This design was run with modified .lib files in place of the original ASAP7 PDK's. Gate delays, capacitances and power were changed (see the excerpt below), so these are not the results of the original ASAP7. The PDK's .lef, .gds and wire RC files are unchanged.

<file path="src/rtl/e203_itcm_sram_ctrl.sv">
// ITCM SRAM port controller: single-beat command channel, 2-entry response buffer,
// post-reset zero sweep and idle light-sleep request.
module e203_itcm_sram_ctrl #(
    parameter int AW      = 13,
    parameter int DW      = 64,
    parameter int MW      = 8,
    parameter int INIT_EN = 1,
    parameter int LS_IDLE = 8
) (
    input  logic          clk,
    input  logic          rst,
    input  logic          cmd_valid,
    output logic          cmd_ready,
    input  logic          cmd_read,
    input  logic [AW-1:0] cmd_addr,
    input  logic [DW-1:0] cmd_wdata,
    input  logic [MW-1:0] cmd_wmask,
    output logic          rsp_valid,
    input  logic          rsp_ready,
    output logic [DW-1:0] rsp_rdata,
    output logic          init_busy,
    output logic          ram_cs,
    output logic          ram_we,
    output logic [AW-1:0] ram_addr,
    output logic [MW-1:0] ram_wem,
    output logic [DW-1:0] ram_din,
    input  logic [DW-1:0] ram_dout,
    output logic          ram_ls
);

    localparam logic [0:0] ST_INIT  = 1'b0;
    localparam logic [0:0] ST_RUN   = 1'b1;
    localparam logic [0:0] ST_START = (INIT_EN != 0) ? ST_INIT : ST_RUN;
    localparam int CW = $clog2(LS_IDLE + 1);
    localparam logic [CW-1:0] LS_MAX = CW'(LS_IDLE);

    logic [0:0]    state_reg, state_next;
    logic [AW-1:0] init_cnt_reg;
    logic          p1_reg, p1_read_reg;
    logic [DW-1:0] fifo_data_reg [2];
    logic          wr_ptr_reg, rd_ptr_reg;
    logic [1:0]    count_reg;
    logic [CW-1:0] idle_cnt_reg, idle_cnt_next;
    logic          ls_reg, ls_next;

    logic          in_init, in_run, accept, push, pop, idle, wake;
    logic [1:0]    outstanding;

    // Outputs are held quiet while rst is high even though the state already reads INIT.
    assign in_init     = (state_reg == ST_INIT) & ~rst;
    assign in_run      = (state_reg == ST_RUN) & ~rst;
    assign init_busy   = (state_reg == ST_INIT);
    assign rsp_valid   = (count_reg != 2'd0);
    assign rsp_rdata   = rsp_valid ? fifo_data_reg[rd_ptr_reg] : '0;
    assign pop         = rsp_valid & rsp_ready;
    assign push        = p1_reg;
    assign outstanding = count_reg + {1'b0, p1_reg};
    assign cmd_ready   = in_run & ~ls_reg & ((outstanding < 2'd2) | pop);
    assign accept      = cmd_valid & cmd_ready;
    assign ram_ls      = ls_reg;

    always_comb begin
        ram_cs   = 1'b0;
        ram_we   = 1'b0;
        ram_addr = '0;
        ram_wem  = '0;
        ram_din  = '0;
        if (in_init) begin
            ram_cs   = 1'b1;
            ram_we   = 1'b1;
            ram_addr = init_cnt_reg;
            ram_wem  = '1;
        end else if (in_run) begin
            ram_cs   = accept;
            ram_we   = ~cmd_read;
            ram_addr = cmd_addr;
            ram_wem  = cmd_wmask;
            ram_din  = cmd_wdata;
        end
    end

    always_comb begin
        state_next = state_reg;
        if (state_reg == ST_INIT && init_cnt_reg == '1)
            state_next = ST_RUN;
    end

    always_ff @(posedge clk or posedge rst) begin
        if (rst) begin
            state_reg    <= ST_START;
            init_cnt_reg <= '0;
        end else begin
            state_reg <= state_next;
            if (state_reg == ST_INIT)
                init_cnt_reg <= init_cnt_reg + AW'(1);
        end
    end

    always_ff @(posedge clk or posedge rst) begin
        if (rst) begin
            p1_reg      <= 1'b0;
            p1_read_reg <= 1'b0;
        end else begin
            p1_reg      <= accept;
            p1_read_reg <= cmd_read;
        end
    end

    // Each entry captures SRAM data in the cycle after its read select; writes respond with zero.
    for (genvar gi = 0; gi < 2; gi++) begin : g_fifo
        always_ff @(posedge clk or posedge rst) begin
            if (rst)
                fifo_data_reg[gi] <= '0;
            else if (push && (wr_ptr_reg == 1'(gi)))
                fifo_data_reg[gi] <= p1_read_reg ? ram_dout : '0;
        end
    end

    always_ff @(posedge clk or posedge rst) begin
        if (rst) begin
            wr_ptr_reg <= 1'b0;
            rd_ptr_reg <= 1'b0;
            count_reg  <= 2'd0;
        end else begin
            if (push)
                wr_ptr_reg <= ~wr_ptr_reg;
            if (pop)
                rd_ptr_reg <= ~rd_ptr_reg;
            if (push && !pop)
                count_reg <= count_reg + 2'd1;
            else if (pop && !push)
                count_reg <= count_reg - 2'd1;
        end
    end

    assign idle = in_run & ~cmd_valid & ~p1_reg & (count_reg == 2'd0);
    assign wake = cmd_valid & ls_reg;

    always_comb begin
        idle_cnt_next = '0;
        if (!wake && idle)
            idle_cnt_next = (idle_cnt_reg == LS_MAX) ? idle_cnt_reg : idle_cnt_reg + CW'(1);
        ls_next = ~wake & idle & (idle_cnt_next == LS_MAX);
    end

    always_ff @(posedge clk or posedge rst) begin
        if (rst) begin
            idle_cnt_reg <= '0;
            ls_reg       <= 1'b0;
        end else begin
            idle_cnt_reg <= idle_cnt_next;
            ls_reg       <= ls_next;
        end
    end

endmodule

</file>
<file path="config.mk">
export PLATFORM = asap7
export DESIGN_NAME = e203_itcm_sram_ctrl
export DESIGN_NICKNAME = d
export VERILOG_FILES = /design/src/rtl/e203_itcm_sram_ctrl.sv
export SDC_FILE = /design/constraint.sdc
export NUM_CORES = 1
export LEC_CHECK = 0
export BC_NLDM_LIB_FILES = /design/modified/asap7sc7p5t_AO_RVT_FF_nldm_211120.lib /design/modified/asap7sc7p5t_INVBUF_RVT_FF_nldm_220122.lib /design/modified/asap7sc7p5t_OA_RVT_FF_nldm_211120.lib /design/modified/asap7sc7p5t_SIMPLE_RVT_FF_nldm_211120.lib /design/modified/asap7sc7p5t_SEQ_RVT_FF_nldm_220123.lib
export BUFFER_PORTS_ARGS = -buffer_cell BUFx2_ASAP7_75t_R
export CAP_MARGIN = 15
export CORE_UTILIZATION = 45
export CORNER = BC
export CTS_CLUSTER_SIZE = 10
export DETAILED_ROUTE_END_ITERATION = 12
export PLACE_DENSITY = 0.72
export RECOVER_POWER = 100
export SKIP_LAST_GASP = 1
export SLEW_MARGIN = 20
export SYNTH_ARGS = -nofsm -noshare
export SYNTH_HDL_FRONTEND = slang
export SYNTH_SLANG_ARGS = --single-unit
</file>
<file path="constraint.sdc">
# times in ps, capacitances in fF
create_clock -name clk -period 250 [get_ports clk]
set_input_delay 25 -clock clk [delete_from_list [all_inputs] [get_ports clk]]
set_output_delay 25 -clock clk [all_outputs]
set_load 3 [all_outputs]
</file>
<file path="asap7_excerpts/config.mk">
# From asap7/config.mk (excerpt)
# The design's config.mk overrides what is set with ?=.
export DONT_USE_CELLS          = *x1p*_ASAP7* *xp*_ASAP7*
export DONT_USE_CELLS          += SDF* ICG*
export IO_PLACER_H             ?= M4
export IO_PLACER_V             ?= M5
export MIN_ROUTING_LAYER       ?= M2
export MIN_CLK_ROUTING_LAYER   ?= M4
export MAX_ROUTING_LAYER       ?= M7
</file>
<file path="asap7_excerpts/tech.lef">
# From asap7/lef/asap7_tech_1x_201209.lef (excerpt)
LAYER M1
  TYPE ROUTING ;
  DIRECTION VERTICAL ;
  PITCH 0.036 ;
  WIDTH 0.018 ;
END M1
LAYER M2
  TYPE ROUTING ;
  DIRECTION HORIZONTAL ;
  WIDTH 0.018 ;
  PITCH 0.045 0.036 ;
END M2
LAYER M3
  TYPE ROUTING ;
  DIRECTION VERTICAL ;
  PITCH 0.036 ;
  WIDTH 0.018 ;
END M3
LAYER M4
  TYPE ROUTING ;
  DIRECTION HORIZONTAL ;
  PITCH 0.048 ;
  WIDTH 0.024 ;
END M4
LAYER M5
  TYPE ROUTING ;
  DIRECTION VERTICAL ;
  PITCH 0.048 ;
  WIDTH 0.024 ;
END M5
LAYER M6
  TYPE ROUTING ;
  DIRECTION HORIZONTAL ;
  PITCH 0.064 ;
  WIDTH 0.032 ;
END M6
LAYER M7
  TYPE ROUTING ;
  DIRECTION VERTICAL ;
  PITCH 0.064 ;
  WIDTH 0.032 ;
  TYPE ROUTING ;
  DIRECTION VERTICAL ;
END M7
# From asap7/lef/asap7sc7p5t_28_R_1x_220121a.lef (excerpt)
SITE asap7sc7p5t
  CLASS CORE ;
  SIZE 0.054 BY 0.270 ;
END asap7sc7p5t
</file>
<file path="asap7_excerpts/setRC.tcl">
# From asap7/setRC.tcl (excerpt)
# kohm/um and fF/um, for estimates until the routed wires are extracted.
set_layer_rc -layer M2 -resistance 4.62311E-02 -capacitance 1.84542E-01
set_layer_rc -layer M3 -resistance 3.63251E-02 -capacitance 1.53955E-01
set_layer_rc -layer M4 -resistance 2.03083E-02 -capacitance 1.89434E-01
set_layer_rc -layer M5 -resistance 1.93005E-02 -capacitance 1.71593E-01
set_layer_rc -layer M6 -resistance 1.18619E-02 -capacitance 1.76146E-01
set_layer_rc -layer M7 -resistance 1.25311E-02 -capacitance 1.47030E-01
set_wire_rc -signal -resistance 3.23151E-02 -capacitance 1.73323E-01
set_wire_rc -clock -resistance 5.13971E-02 -capacitance 1.44549E-01
</file>
<file path="asap7_excerpts/modified/cells.lib">
/* modified .lib (not the original values) */
/* Excerpt of the modified library that the flow read. Cells: for some kinds of gate, the type with
   the most instances after synthesis. It also covers part of the worst setup path after layout.
   Delay tables are given for some arcs of that path, cut to the rows and columns near its slews and
   loads. Of an arc's conditions, only those that set its delay on the path are kept. The other
   tables are samples, cut to their first index points. All files have the units and conditions of
   the first. Other cells, attributes and tables are omitted. */
/* /design/modified/asap7sc7p5t_AO_RVT_FF_nldm_211120.lib (modified) */
library (asap7sc7p5t_AO_RVT_FF_nldm_211120) {
  delay_model : table_lookup;
  capacitive_load_unit (1,ff);
  leakage_power_unit : "1pW";
  time_unit : "1ps";
  voltage_unit : "1V";
  nom_voltage : 0.77;
  lu_table_template (delay_template_7x7_x1) {
    variable_1 : input_net_transition;
    variable_2 : total_output_net_capacitance;
  }
  cell (AO21x1_ASAP7_75t_R) {
    area : 0.08748;
    leakage_power () {
      value : 47.5688;
    }
    pin (Y) {
      direction : output;
      function : "(A1 * A2) + (B)";
      timing () {
        related_pin : "A1";
        timing_sense : positive_unate;
        timing_type : combinational;
        cell_rise (delay_template_7x7_x1) {
          index_1 ("5, 10");
          index_2 ("0.72, 1.44, 2.88");
          values ( \
            "12.6747, 15.0129, 19.201", \
            "13.5772, 15.9192, 20.1017" \
          );
        }
      }
    }
    pin (A1) {
      direction : input;
      capacitance : 0.564207;
    }
    pin (A2) {
      direction : input;
      capacitance : 0.577097;
    }
    pin (B) {
      direction : input;
      capacitance : 0.577361;
    }
  }
}
/* /design/modified/asap7sc7p5t_INVBUF_RVT_FF_nldm_220122.lib (modified) */
library (asap7sc7p5t_INVBUF_RVT_FF_nldm_211120) {
  lu_table_template (delay_template_7x7_x1) {
    variable_1 : input_net_transition;
    variable_2 : total_output_net_capacitance;
  }
  cell (BUFx24_ASAP7_75t_R) {
    area : 0.4374;
    pin (Y) {
      direction : output;
      function : "A";
      timing () {
        related_pin : "A";
        timing_sense : positive_unate;
        timing_type : combinational;
        cell_fall (delay_template_7x7_x1) {
          index_1 ("10, 20, 40, 80");
          index_2 ("23.04, 46.08, 92.16, 184.32");
          values ( \
            "16.0308, 18.9552, 24.1734, 33.9438", \
            "18.4116, 21.3407, 26.5567, 36.3235", \
            "22.7515, 25.6994, 30.909, 40.7083", \
            "28.9812, 32.0412, 37.3977, 47.2475" \
          );
        }
      }
    }
    pin (A) {
      direction : input;
      capacitance : 2.52913;
    }
  }
  cell (BUFx2_ASAP7_75t_R) {
    area : 0.0729;
    leakage_power () {
      value : 35.6612;
    }
    pin (Y) {
      direction : output;
      function : "A";
      timing () {
        related_pin : "A";
        timing_sense : positive_unate;
        timing_type : combinational;
        cell_rise (delay_template_7x7_x1) {
          index_1 ("5, 10, 20");
          index_2 ("2.88, 5.76");
          values ( \
            "10.905, 13.8578", \
            "12.011, 14.9656", \
            "13.9681, 16.9152" \
          );
        }
      }
    }
    pin (A) {
      direction : input;
      capacitance : 0.559731;
    }
  }
  cell (INVx1_ASAP7_75t_R) {
    area : 0.04374;
    leakage_power () {
      value : 22.5052;
    }
    pin (Y) {
      direction : output;
      function : "!A";
      timing () {
        related_pin : "A";
        timing_sense : negative_unate;
        timing_type : combinational;
        cell_rise (delay_template_7x7_x1) {
          index_1 ("5, 10, 20");
          index_2 ("0.72, 1.44, 2.88");
          values ( \
            "3.91253, 5.40021, 8.31334", \
            "5.02593, 6.66703, 9.56703", \
            "6.60162, 8.7815, 12.2165" \
          );
        }
      }
    }
    pin (A) {
      direction : input;
      capacitance : 0.581159;
    }
  }
}
/* /design/modified/asap7sc7p5t_OA_RVT_FF_nldm_211120.lib (modified) */
library (asap7sc7p5t_OA_RVT_FF_nldm_211120) {
  lu_table_template (delay_template_7x7_x1) {
    variable_1 : input_net_transition;
    variable_2 : total_output_net_capacitance;
  }
  cell (OA211x2_ASAP7_75t_R) {
    area : 0.11664;
    pin (Y) {
      direction : output;
      function : "(A1 * B * C) + (A2 * B * C)";
      timing () {
        related_pin : "C";
        timing_sense : positive_unate;
        timing_type : combinational;
        when : "(A1 * !A2 * B)";
        cell_rise (delay_template_7x7_x1) {
          index_1 ("20, 40");
          index_2 ("1.44, 2.88");
          values ( \
            "25.6721, 28.9679", \
            "28.097, 31.4615" \
          );
        }
      }
    }
    pin (A1) {
      direction : input;
      capacitance : 0.449168;
    }
    pin (A2) {
      direction : input;
      capacitance : 0.473448;
    }
    pin (B) {
      direction : input;
      capacitance : 0.362724;
    }
    pin (C) {
      direction : input;
      capacitance : 0.371227;
    }
  }
  cell (OA21x2_ASAP7_75t_R) {
    area : 0.10206;
    leakage_power () {
      value : 91.1626;
    }
    pin (Y) {
      direction : output;
      function : "(A1 * B) + (A2 * B)";
    }
    pin (A1) {
      direction : input;
      capacitance : 0.513236;
    }
    pin (A2) {
      direction : input;
      capacitance : 0.538247;
    }
    pin (B) {
      direction : input;
      capacitance : 0.528146;
    }
  }
}
/* /design/modified/asap7sc7p5t_SIMPLE_RVT_FF_nldm_211120.lib (modified) */
library (asap7sc7p5t_SIMPLE_RVT_FF_nldm_250407) {
  lu_table_template (delay_template_7x7) {
    variable_1 : input_net_transition;
    variable_2 : total_output_net_capacitance;
  }
  power_lut_template (power_template_7x7) {
    variable_1 : input_transition_time;
    variable_2 : total_output_net_capacitance;
  }
  cell (AND2x2_ASAP7_75t_R) {
    area : 0.08748;
    cell_leakage_power : 32.9002;
    leakage_power () {
      value : 32.9002;
    }
    pin (Y) {
      direction : output;
      function : "(A * B)";
      timing () {
        related_pin : "A";
        timing_sense : positive_unate;
        timing_type : combinational;
        cell_rise (delay_template_7x7) {
          index_1 ("5, 10, 20");
          index_2 ("1.44, 2.88, 5.76");
          values ( \
            "16.1258, 18.887, 23.6501", \
            "17.2021, 19.9607, 24.7176", \
            "19.1231, 21.8963, 26.6672" \
          );
        }
      }
      internal_power () {
        related_pin : "B";
        rise_power (power_template_7x7) {
          index_1 ("5, 10, 20");
          index_2 ("1.44, 2.88");
          values ( \
            "0.479303, 0.495309", \
            "0.472056, 0.486046", \
            "0.462935, 0.471589" \
          );
        }
      }
    }
    pin (A) {
      direction : input;
      capacitance : 0.395869;
    }
    pin (B) {
      direction : input;
      capacitance : 0.403908;
    }
  }
  cell (NAND2x1_ASAP7_75t_R) {
    area : 0.08748;
    cell_leakage_power : 55.4973;
    leakage_power () {
      value : 55.4973;
    }
    pin (Y) {
      direction : output;
      function : "(!A) + (!B)";
      internal_power () {
        related_pin : "B";
        rise_power (power_template_7x7) {
          index_1 ("5, 10, 20");
          index_2 ("0.72, 1.44");
          values ( \
            "0.266762, 0.291657", \
            "0.243302, 0.264902", \
            "0.235009, 0.24793" \
          );
        }
      }
    }
    pin (A) {
      direction : input;
      capacitance : 1.01424;
    }
    pin (B) {
      direction : input;
      capacitance : 1.01572;
    }
  }
  cell (NAND2x2_ASAP7_75t_R) {
    area : 0.1458;
    pin (Y) {
      direction : output;
      function : "(!A) + (!B)";
      timing () {
        related_pin : "A";
        timing_sense : negative_unate;
        timing_type : combinational;
        cell_rise (delay_template_7x7) {
          index_1 ("160, 320");
          index_2 ("1.44, 2.88");
          values ( \
            "33.3149, 38.9842", \
            "49.2011, 56.4877" \
          );
        }
      }
    }
    pin (A) {
      direction : input;
      capacitance : 1.97314;
    }
    pin (B) {
      direction : input;
      capacitance : 2.08845;
    }
  }
  cell (NOR2x1_ASAP7_75t_R) {
    area : 0.08748;
    cell_leakage_power : 24.3126;
    leakage_power () {
      value : 24.3126;
    }
    pin (Y) {
      direction : output;
      function : "(!A * !B)";
      timing () {
        related_pin : "A";
        timing_sense : negative_unate;
        timing_type : combinational;
        cell_rise (delay_template_7x7) {
          index_1 ("5, 10, 20");
          index_2 ("0.72, 1.44");
          values ( \
            "5.49154, 7.02048", \
            "6.47794, 8.05568", \
            "7.74874, 9.62984" \
          );
        }
      }
    }
    pin (A) {
      direction : input;
      capacitance : 0.904235;
    }
    pin (B) {
      direction : input;
      capacitance : 0.916478;
    }
  }
  cell (OR3x1_ASAP7_75t_R) {
    area : 0.08748;
    cell_leakage_power : 40.7718;
    leakage_power () {
      value : 40.7718;
    }
    pin (Y) {
      direction : output;
      function : "(A) + (B) + (C)";
      timing () {
        related_pin : "A";
        timing_sense : positive_unate;
        timing_type : combinational;
        cell_rise (delay_template_7x7) {
          index_1 ("5, 10, 20");
          index_2 ("0.72, 1.44");
          values ( \
            "7.28944, 8.80825", \
            "8.31631, 9.83704", \
            "9.71893, 11.2616" \
          );
        }
      }
    }
    pin (A) {
      direction : input;
      capacitance : 0.581789;
    }
    pin (B) {
      direction : input;
      capacitance : 0.545736;
    }
    pin (C) {
      direction : input;
      capacitance : 0.575179;
    }
  }
  cell (TIEHIx1_ASAP7_75t_R) {
    area : 0.04374;
    cell_leakage_power : 0.432423;
    leakage_power () {
      value : 0.432423;
    }
    pin (H) {
      direction : output;
      function : "1";
    }
  }
  cell (XOR2x2_ASAP7_75t_R) {
    area : 0.16038;
    cell_leakage_power : 99.3636;
    leakage_power () {
      value : 99.3636;
    }
    pin (Y) {
      direction : output;
      function : "(A * !B) + (!A * B)";
      timing () {
        related_pin : "A";
        timing_sense : non_unate;
        timing_type : combinational;
        cell_rise (delay_template_7x7) {
          index_1 ("5, 10");
          index_2 ("1.44, 2.88, 5.76");
          values ( \
            "15.9602, 17.7464, 20.7871", \
            "16.974, 18.7631, 21.8032" \
          );
        }
      }
    }
    pin (A) {
      direction : input;
      capacitance : 0.896243;
    }
    pin (B) {
      direction : input;
      capacitance : 0.973566;
    }
  }
}
/* /design/modified/asap7sc7p5t_SEQ_RVT_FF_nldm_220123.lib (modified) */
library (asap7sc7p5t_SEQ_RVT_FF_nldm_220123) {
  lu_table_template (delay_template_7x7) {
    variable_1 : input_net_transition;
    variable_2 : total_output_net_capacitance;
  }
  power_lut_template (passive_power_template_7x1) {
    variable_1 : input_transition_time;
  }
  cell (DFFASRHQNx1_ASAP7_75t_R) {
    area : 0.37908;
    leakage_power () {
      value : 104.869;
    }
    pin (QN) {
      direction : output;
      function : "IQN";
      timing () {
        related_pin : "CLK";
        timing_sense : non_unate;
        timing_type : rising_edge;
        cell_fall (delay_template_7x7) {
          index_1 ("5, 10");
          index_2 ("2.88, 5.76");
          values ( \
            "49.562, 59.7733", \
            "51.1922, 61.4004" \
          );
        }
      }
    }
    pin (CLK) {
      direction : input;
      capacitance : 0.518247;
      internal_power () {
        when : "(!D * !RESETN * !SETN * !QN)";
        rise_power (passive_power_template_7x1) {
          index_1 ("5, 10");
          values ( \
            "0.257565, 0.253838" \
          );
        }
      }
    }
    pin (D) {
      direction : input;
      capacitance : 0.642132;
    }
    pin (RESETN) {
      direction : input;
      capacitance : 0.826996;
    }
    pin (SETN) {
      direction : input;
      capacitance : 1.19939;
    }
    ff (IQN,IQNN) {
      clear : "!SETN";
      clocked_on : "CLK";
      next_state : "!D";
      preset : "!RESETN";
    }
  }
}
</file>
(results with the modified .lib)
Yosys cells after proc, flatten, opt, wreduce, memory -nomap -nowiden

Index checks and enable logic that the tools add are counted.

Output and inout port bits: 155
Word-level logic and storage cells: 75
Memories kept: 0
Bits in latches: 0
Input bits: 154
Memory bits (writable): 0
Bits in registers: 153
Memory bits (read-only): 0

Add/subtract/negate cells: 5
Reductions and logical operators: 12
Shifts and indexed selects: 0
Multipliers: 0
Mux-type cells: 19
Divide/modulo/power cells: 0
Bitwise logic cells: 23
$lt $le $gt $ge: 2
Equal/unequal tests: 3

Operators with widths:

| cell                                                               | count |
|---|---|
| 64-bit two-way mux                                                 | 7 |
| 13-bit two-way mux                                                 | 2 |
| 8-bit two-way mux                                                  | 2 |
| 13-bit by 1-bit adder with 13-bit output, second input constant    | 1 |
| 13-bit equality test, second input constant                        | 1 |
| 1-bit AND                                                          | 12 |
| 1-bit inverter                                                     | 9 |
| 4-bit equality test, second input constant                         | 2 |
| 4-bit two-way mux                                                  | 2 |
| 1-bit logical AND                                                  | 6 |
| 4-bit by 1-bit adder with 4-bit output, second input constant      | 1 |
| 1-bit two-way mux                                                  | 4 |
| 2-bit two-way mux                                                  | 2 |
| 2-bit nonzero test                                                 | 2 |
| 1-bit zero test                                                    | 3 |
| 2-bit by 1-bit adder with 2-bit output                             | 1 |
| 2-bit by 1-bit adder with 2-bit output, second input constant      | 1 |
| 2-bit greater-or-equal comparator, second input constant           | 1 |
| 2-bit zero test                                                    | 1 |
| 2-bit less-than comparator, second input constant                  | 1 |
| 1-bit inverter with 2-bit output                                   | 1 |
| 2-bit by 1-bit subtractor with 2-bit output, second input constant | 1 |
| 1-bit bitwise OR                                                   | 1 |

Longest topological paths before layout

Depth in word-level cells: 9
Mapped depth: 6
Depth with buffers taken out: 4

Least setup slack after synthesis

OpenSTA, ideal clock, no wires.

Path kind: input port to output port
Start point: input rst
End point: output ram_addr[10]
Path buffers: 1
Required time: 225.0 ps
Slack: 15.8 ps
Data arrival time: 209.2 ps
Cell stages on the path: 3
Path through: INVx1 > BUFx2 > AND2x2

Word-level cells in the longest chain between the ends: 4
Elaborated cells on any way between the ends: 5
Those cells by class: 2 x mux; 3 x bitwise

Ends and longest elaborated chain:

| what                   | RTL line | RTL |
|---|---|---|
| from (decl)            | 11       | `input logic rst,` |
| 1-bit inverter (*)     | 50, 51   |  |
| 1-bit AND              | 51       | `assign in_run = (state_reg == ST_RUN) & ~rst;` |
| 13-bit two-way mux     | 73       | `end else if (in_run) begin` |
| 13-bit two-way mux (*) | 68       | `if (in_init) begin` |
| to (decl)              | 24       | `output logic [AW-1:0] ram_addr,` |

Every way passes the cells marked *; elsewhere a longest branch is shown, timed or not.

Worst setup path after layout

Start point: register rd_ptr_reg
End point: output rsp_rdata[5]

Word-level cells in the longest chain between the ends: 5

Ends and longest elaborated chain:

| what                                                   | RTL line | RTL |
|---|---|---|
| from (decl)                                            | 41       | `logic wr_ptr_reg, rd_ptr_reg;` |
| from (signal assigned)                                 | 128      | `rd_ptr_reg <= ~rd_ptr_reg;` |
| 1-bit inverter with 2-bit output (implied by the code) | 54       | `assign rsp_rdata = rsp_valid ? fifo_data_reg[rd_ptr_reg] : '0;` |
| 64-bit two-way mux (implied by the code) (3 in series) | 54       |  |
| 64-bit two-way mux                                     | 54       |  |
| to (decl)                                              | 20       | `output logic [DW-1:0] rsp_rdata,` |

No other way between the ends. The select of a mux whose other input is x is not followed.

The excerpt's cells in the synthesized netlist

Cells by type:

| library cell     | count | total area (µm²) |
|---|---|---|
| DFFASRHQNx1      | 153   | 57.999 |
| AND2x2           | 149   | 13.035 |
| BUFx2            | 135   | 9.842 |
| NAND2x1          | 131   | 11.460 |
| NOR2x1           | 79    | 6.911 |
| AO21x1           | 77    | 6.736 |
| OA21x2           | 75    | 7.654 |
| INVx1            | 74    | 3.237 |
| OA211x2          | 67    | 7.815 |
| XOR2x2           | 9     | 1.443 |
| OR3x1            | 7     | 0.612 |
| TIEHIx1          | 1     | 0.044 |
| other types (12) | 30    | 3.601 |
| total            | 987   | 130.389 |

Worst setup path after layout, arc by arc

Extracted parasitics: loads include the wires, and delays are computed at the effective capacitance, not at the whole load.

Path kind: flip-flop to output port
Clock arrival at the launching flip-flop: 42.5 ps

Arc by arc:

| library cell | arc       | edge in and out | input wire delay (ps) | input transition (ps) | load capacitance (fF) | arc delay (ps) |
|---|---|---|---|---|---|---|
| DFFASRHQNx1  | CLK to QN | rise to fall    | 0.0                   | 8.3                   | 3.28                  | 52.0 |
| BUFx24       | A to Y    | fall to fall    | 0.2                   | 31.2                  | 87.83                 | 20.4 |
| NAND2x2      | A to Y    | fall to rise    | 68.7                  | 216.5                 | 0.58                  | 35.2 |
| OA211x2      | C to Y    | rise to rise    | 0.0                   | 34.0                  | 0.65                  | 25.5 |
| BUFx2        | A to Y    | rise to rise    | 0.0                   | 14.5                  | 3.21                  | 13.1 |

Data arrival time: 258.1 ps
Required time: 225.0 ps
Slack: -33.1 ps

(results with the modified .lib)
==> impl_results.md <==
- # setup viols final: 29
- CTS tree: done
- H-tree Lvls: 4
- Post-Synthesis Cell Area: 130.4 µm²
- Nets: 1511
- Kind of critical path: reg -> out
- Combinational share of power: 22.2%
- Cells after Synth: 987
- M4 GRT Util: 4.142%
- Synthesized area per cell: 0.1321 µm²
- Area share of and/or/nand/nor cells after synthesis: 25.60%
- Hold crit path type: in -> reg
- Arr. time, crit path: 258 ps
- Core area: 283.8 µm²
- Crit path time final: 283.1 ps
- FP Rows: 62
- Fin Hold WS: 2.506 ps
- Total GRT Usage: 10.02%
- Synth unique cells: 24
- Largest cells by area after synthesis: DFFASRHQNx1 44%, AND2x2 10%, NAND2x1 8.8%
- Slew Viols, Final: 82
- Wire length per cell: 2.023 µm
- Most frequent cells after synthesis: 153 x DFFASRHQNx1, 149 x AND2x2, 135 x BUFx2
- Routability cong.: 0.5708
- Sequential share of the synthesized area: 44.48%
- Vias per cell: 6.525
- Setup TNS Final: -521.0 ps
- Area Overhead vs Synth: 24.91%
- Power density over the cells: 11360 mW/mm²
- Total congestion overflow: 0
- Layout cell share with drive strength beyond 1: 50.15%
- Root Driver: BUFx4
- Vias in the first global route: 9073
- Fin crit share: 113.2%
- Post-DRT Antenna Nets: 0
- Drt pass-1 iters: 4
- Synth warnings: 1
- Failing checks: capacitance limit, slew limit, setup timing
- Initial Util: 45.94%
- Global Route M2 Usage: 23.25%
- Worst setup margin: -33.05 ps
- Max Root-Sink Buffers: 2
- P_sw: 0.6132 mW
- Outcome: finished, violations left
- Via count: 9749
- Crit-path leading delay family: flip-flops
- Internal power: 1.237 mW
- Maximum vdd drop: 0.006306 V
- Setup crit start kind: register
- Slowest stage delay, CP: 52 ps
- P_leak: 51.47 nW
- Max reg flops: 128
- # clock sinks: 153
- M3 Use GR: 17.92%
- Clock share of power: 56.4%
- Antenna Cells: 0
- Max Fanout on Critical Path: 88
- Clock Pin Slew Worst Setup and Hold Paths: 12 ps
- Drt drc: 0
- Compound-Gate Fraction of Synth Area: 17.86%
- Non-filler instance count after layout: 1494
- Flops & latches, synth: 153
- Placed Instances: 1452
- CP endpoint kind: primary output
- Synth area leader: DFFASRHQNx1
- Req. time, crit path: 225 ps
- Port Buffer Count: 308
- Flop pwr share: 21.4%
- CTS buffer count: 17
- Post-synthesis xor/xnor area fraction: 1.867%
- Slew Limit Headroom: -24.56%
- Most frequent cell after synthesis: DFFASRHQNx1
- Global route hottest layer: M2
- Worst Path Buf+Inv: 2
- Die Span Y: 19.02 µm
- First-pass GRT wire length: 4689 µm
- Crit-path cells: BUFx24 -> NAND2x2 -> OA211x2 -> BUFx2
- Dominant synthesized flop cell: DFFASRHQNx1
- Largest net degree at the start of global routing: 116
- Total power: 1.850 mW
- DRT Wirelength: 3023 µm
- Die ar.: 361.8 µm²
- Sw Ratio: 33.14%
- Fmax: 3533 MHz
- Place WS: 55.29 ps
- Post-synth top area share: 44.48%
- Largest family of logic cells by synthesized area: simple AND/OR/NAND/NOR gates
- Chip width: 19.02 µm
- Worst slew pin tran: 398.6 ps
- Synth async-reset ratio: 100.0%
- # fillers: 1607
- Skew final: 4.626 ps
- Adder-Cell Fraction of Synth Area: 0%
- Starting DRT DRC Count: 317
- Max Cap Viol: 2
- HPWL after DPL: 2170 µm
- Ports: 309
- Worst-Skew Late Latency: 45 ps
- Final Hold Violating Endpoints: 0
- Slowest cell on crit path: DFFASRHQNx1
## cells in the final DEF (no fill, tap or decap), types with 9 or more instances in the layout
| cell type | instances |
|---|---|
| OA21x2 | 75 |
| DFFASRHQNx1 | 153 |
| AO21x1 | 77 |
| NAND2x2 | 12 |
| TIEHIx1 | 153 |
| INVx1 | 74 |
| NAND2x1 | 119 |
| XOR2x2 | 9 |
| BUFx10 | 16 |
| AND2x2 | 149 |
| BUFx2 | 318 |
| OA211x2 | 67 |
| BUFx3 | 15 |
| NOR2x1 | 78 |
## logic make-up (layout without fill, tap and decap cells)
family	Yosys count	count (layout)
DFF	153	153
AOI/OAI and AO/OA	228	228
xor gates and xnor gates	15	15
and+or+nand+nor	379	379
buffers and inverters	211	442
other	1	153
## layout make-up
type	count	area, µm²	area share, %
well taps	124	3.616	2.220
clock buffers	22	4.505	2.766
tie cells	153	6.692	4.109
multi-input cells	622	59.85	36.75
repair buffers	336	25.34	15.56
clock inverters	10	1.633	1.003
flip-flops and latches	153	58.00	35.61
inverters	74	3.237	1.987
## metrics by stage
| step | util, % | area [µm²] |
|---|---|---|
| 2_1_floorplan | - | 137.0 |
| 3_3_place_gp | 54.75 | 155.4 |
| 3_5_place_dp | 54.75 | 155.4 |
| 4_1_cts | 57.04 | 161.9 |
| 5_1_grt | 57.38 | 162.9 |
| 6_report | 57.38 | 162.9 |
## path summary, 6_finish.rpt
path                                                 end  cells past startpoint                         start  slack, ps
max                                         rsp_rdata[5]                      4        rd_ptr_reg$_DFFE_PP0P_        -33
min in group asynchronous         wr_ptr_reg$_DFFE_PP0P_                      3                           rst         43
max reg2reg                fifo_data_reg[81]$_DFFE_PP0P_                      5              p1_reg$_DFF_PP0_         64
min                        fifo_data_reg[24]$_DFFE_PP0P_                      3                  ram_dout[24]          3
max in group asynchronous   fifo_data_reg[7]$_DFFE_PP0P_                      4                           rst         -1
min reg2reg                 init_cnt_reg[10]$_DFFE_PP0N_                      2  init_cnt_reg[10]$_DFFE_PP0N_         43
## layer usage
metal	vias to the layer above	routed length, µm
M6	0	0
M5	0	237
M1	3674	-
M2	5180	1121
M3	660	1333
M7	-	0
M4	235	331
## worst reg2reg max path, stage delays in order, from the launching register on
cell and delay (ps):
DFFASRHQNx1 60, INVx1 19, NAND2x2 26, BUFx3 30, NAND2x1 15, OA21x2 19
## power by group through the flow
stage / Sequential, mW / Combinational (mW) / Clock, mW
2_1_floorplan: 0.403 / 0.264 / 0
3_3_place_gp: 0.404 / 0.370 / 0
3_5_place_dp: 0.404 / 0.366 / 0
4_1_cts: 0.397 / 0.369 / 1.05
5_1_grt: 0.396 / 0.427 / 1.08
6_report: 0.397 / 0.411 / 1.04
## what timing repair did
| item | 4_1_cts | 5_1_grt |
|---|---|---|
| setup buffers | 0 | 3 |
| endpoints found under the setup margin | 0 | 48 |
| hold buffers | 5 | 2 |
| gates resized for setup | 0 | 13 |
| endpoints found under the hold margin | 40 | 2 |
Power figures use the tool's default switching activity.
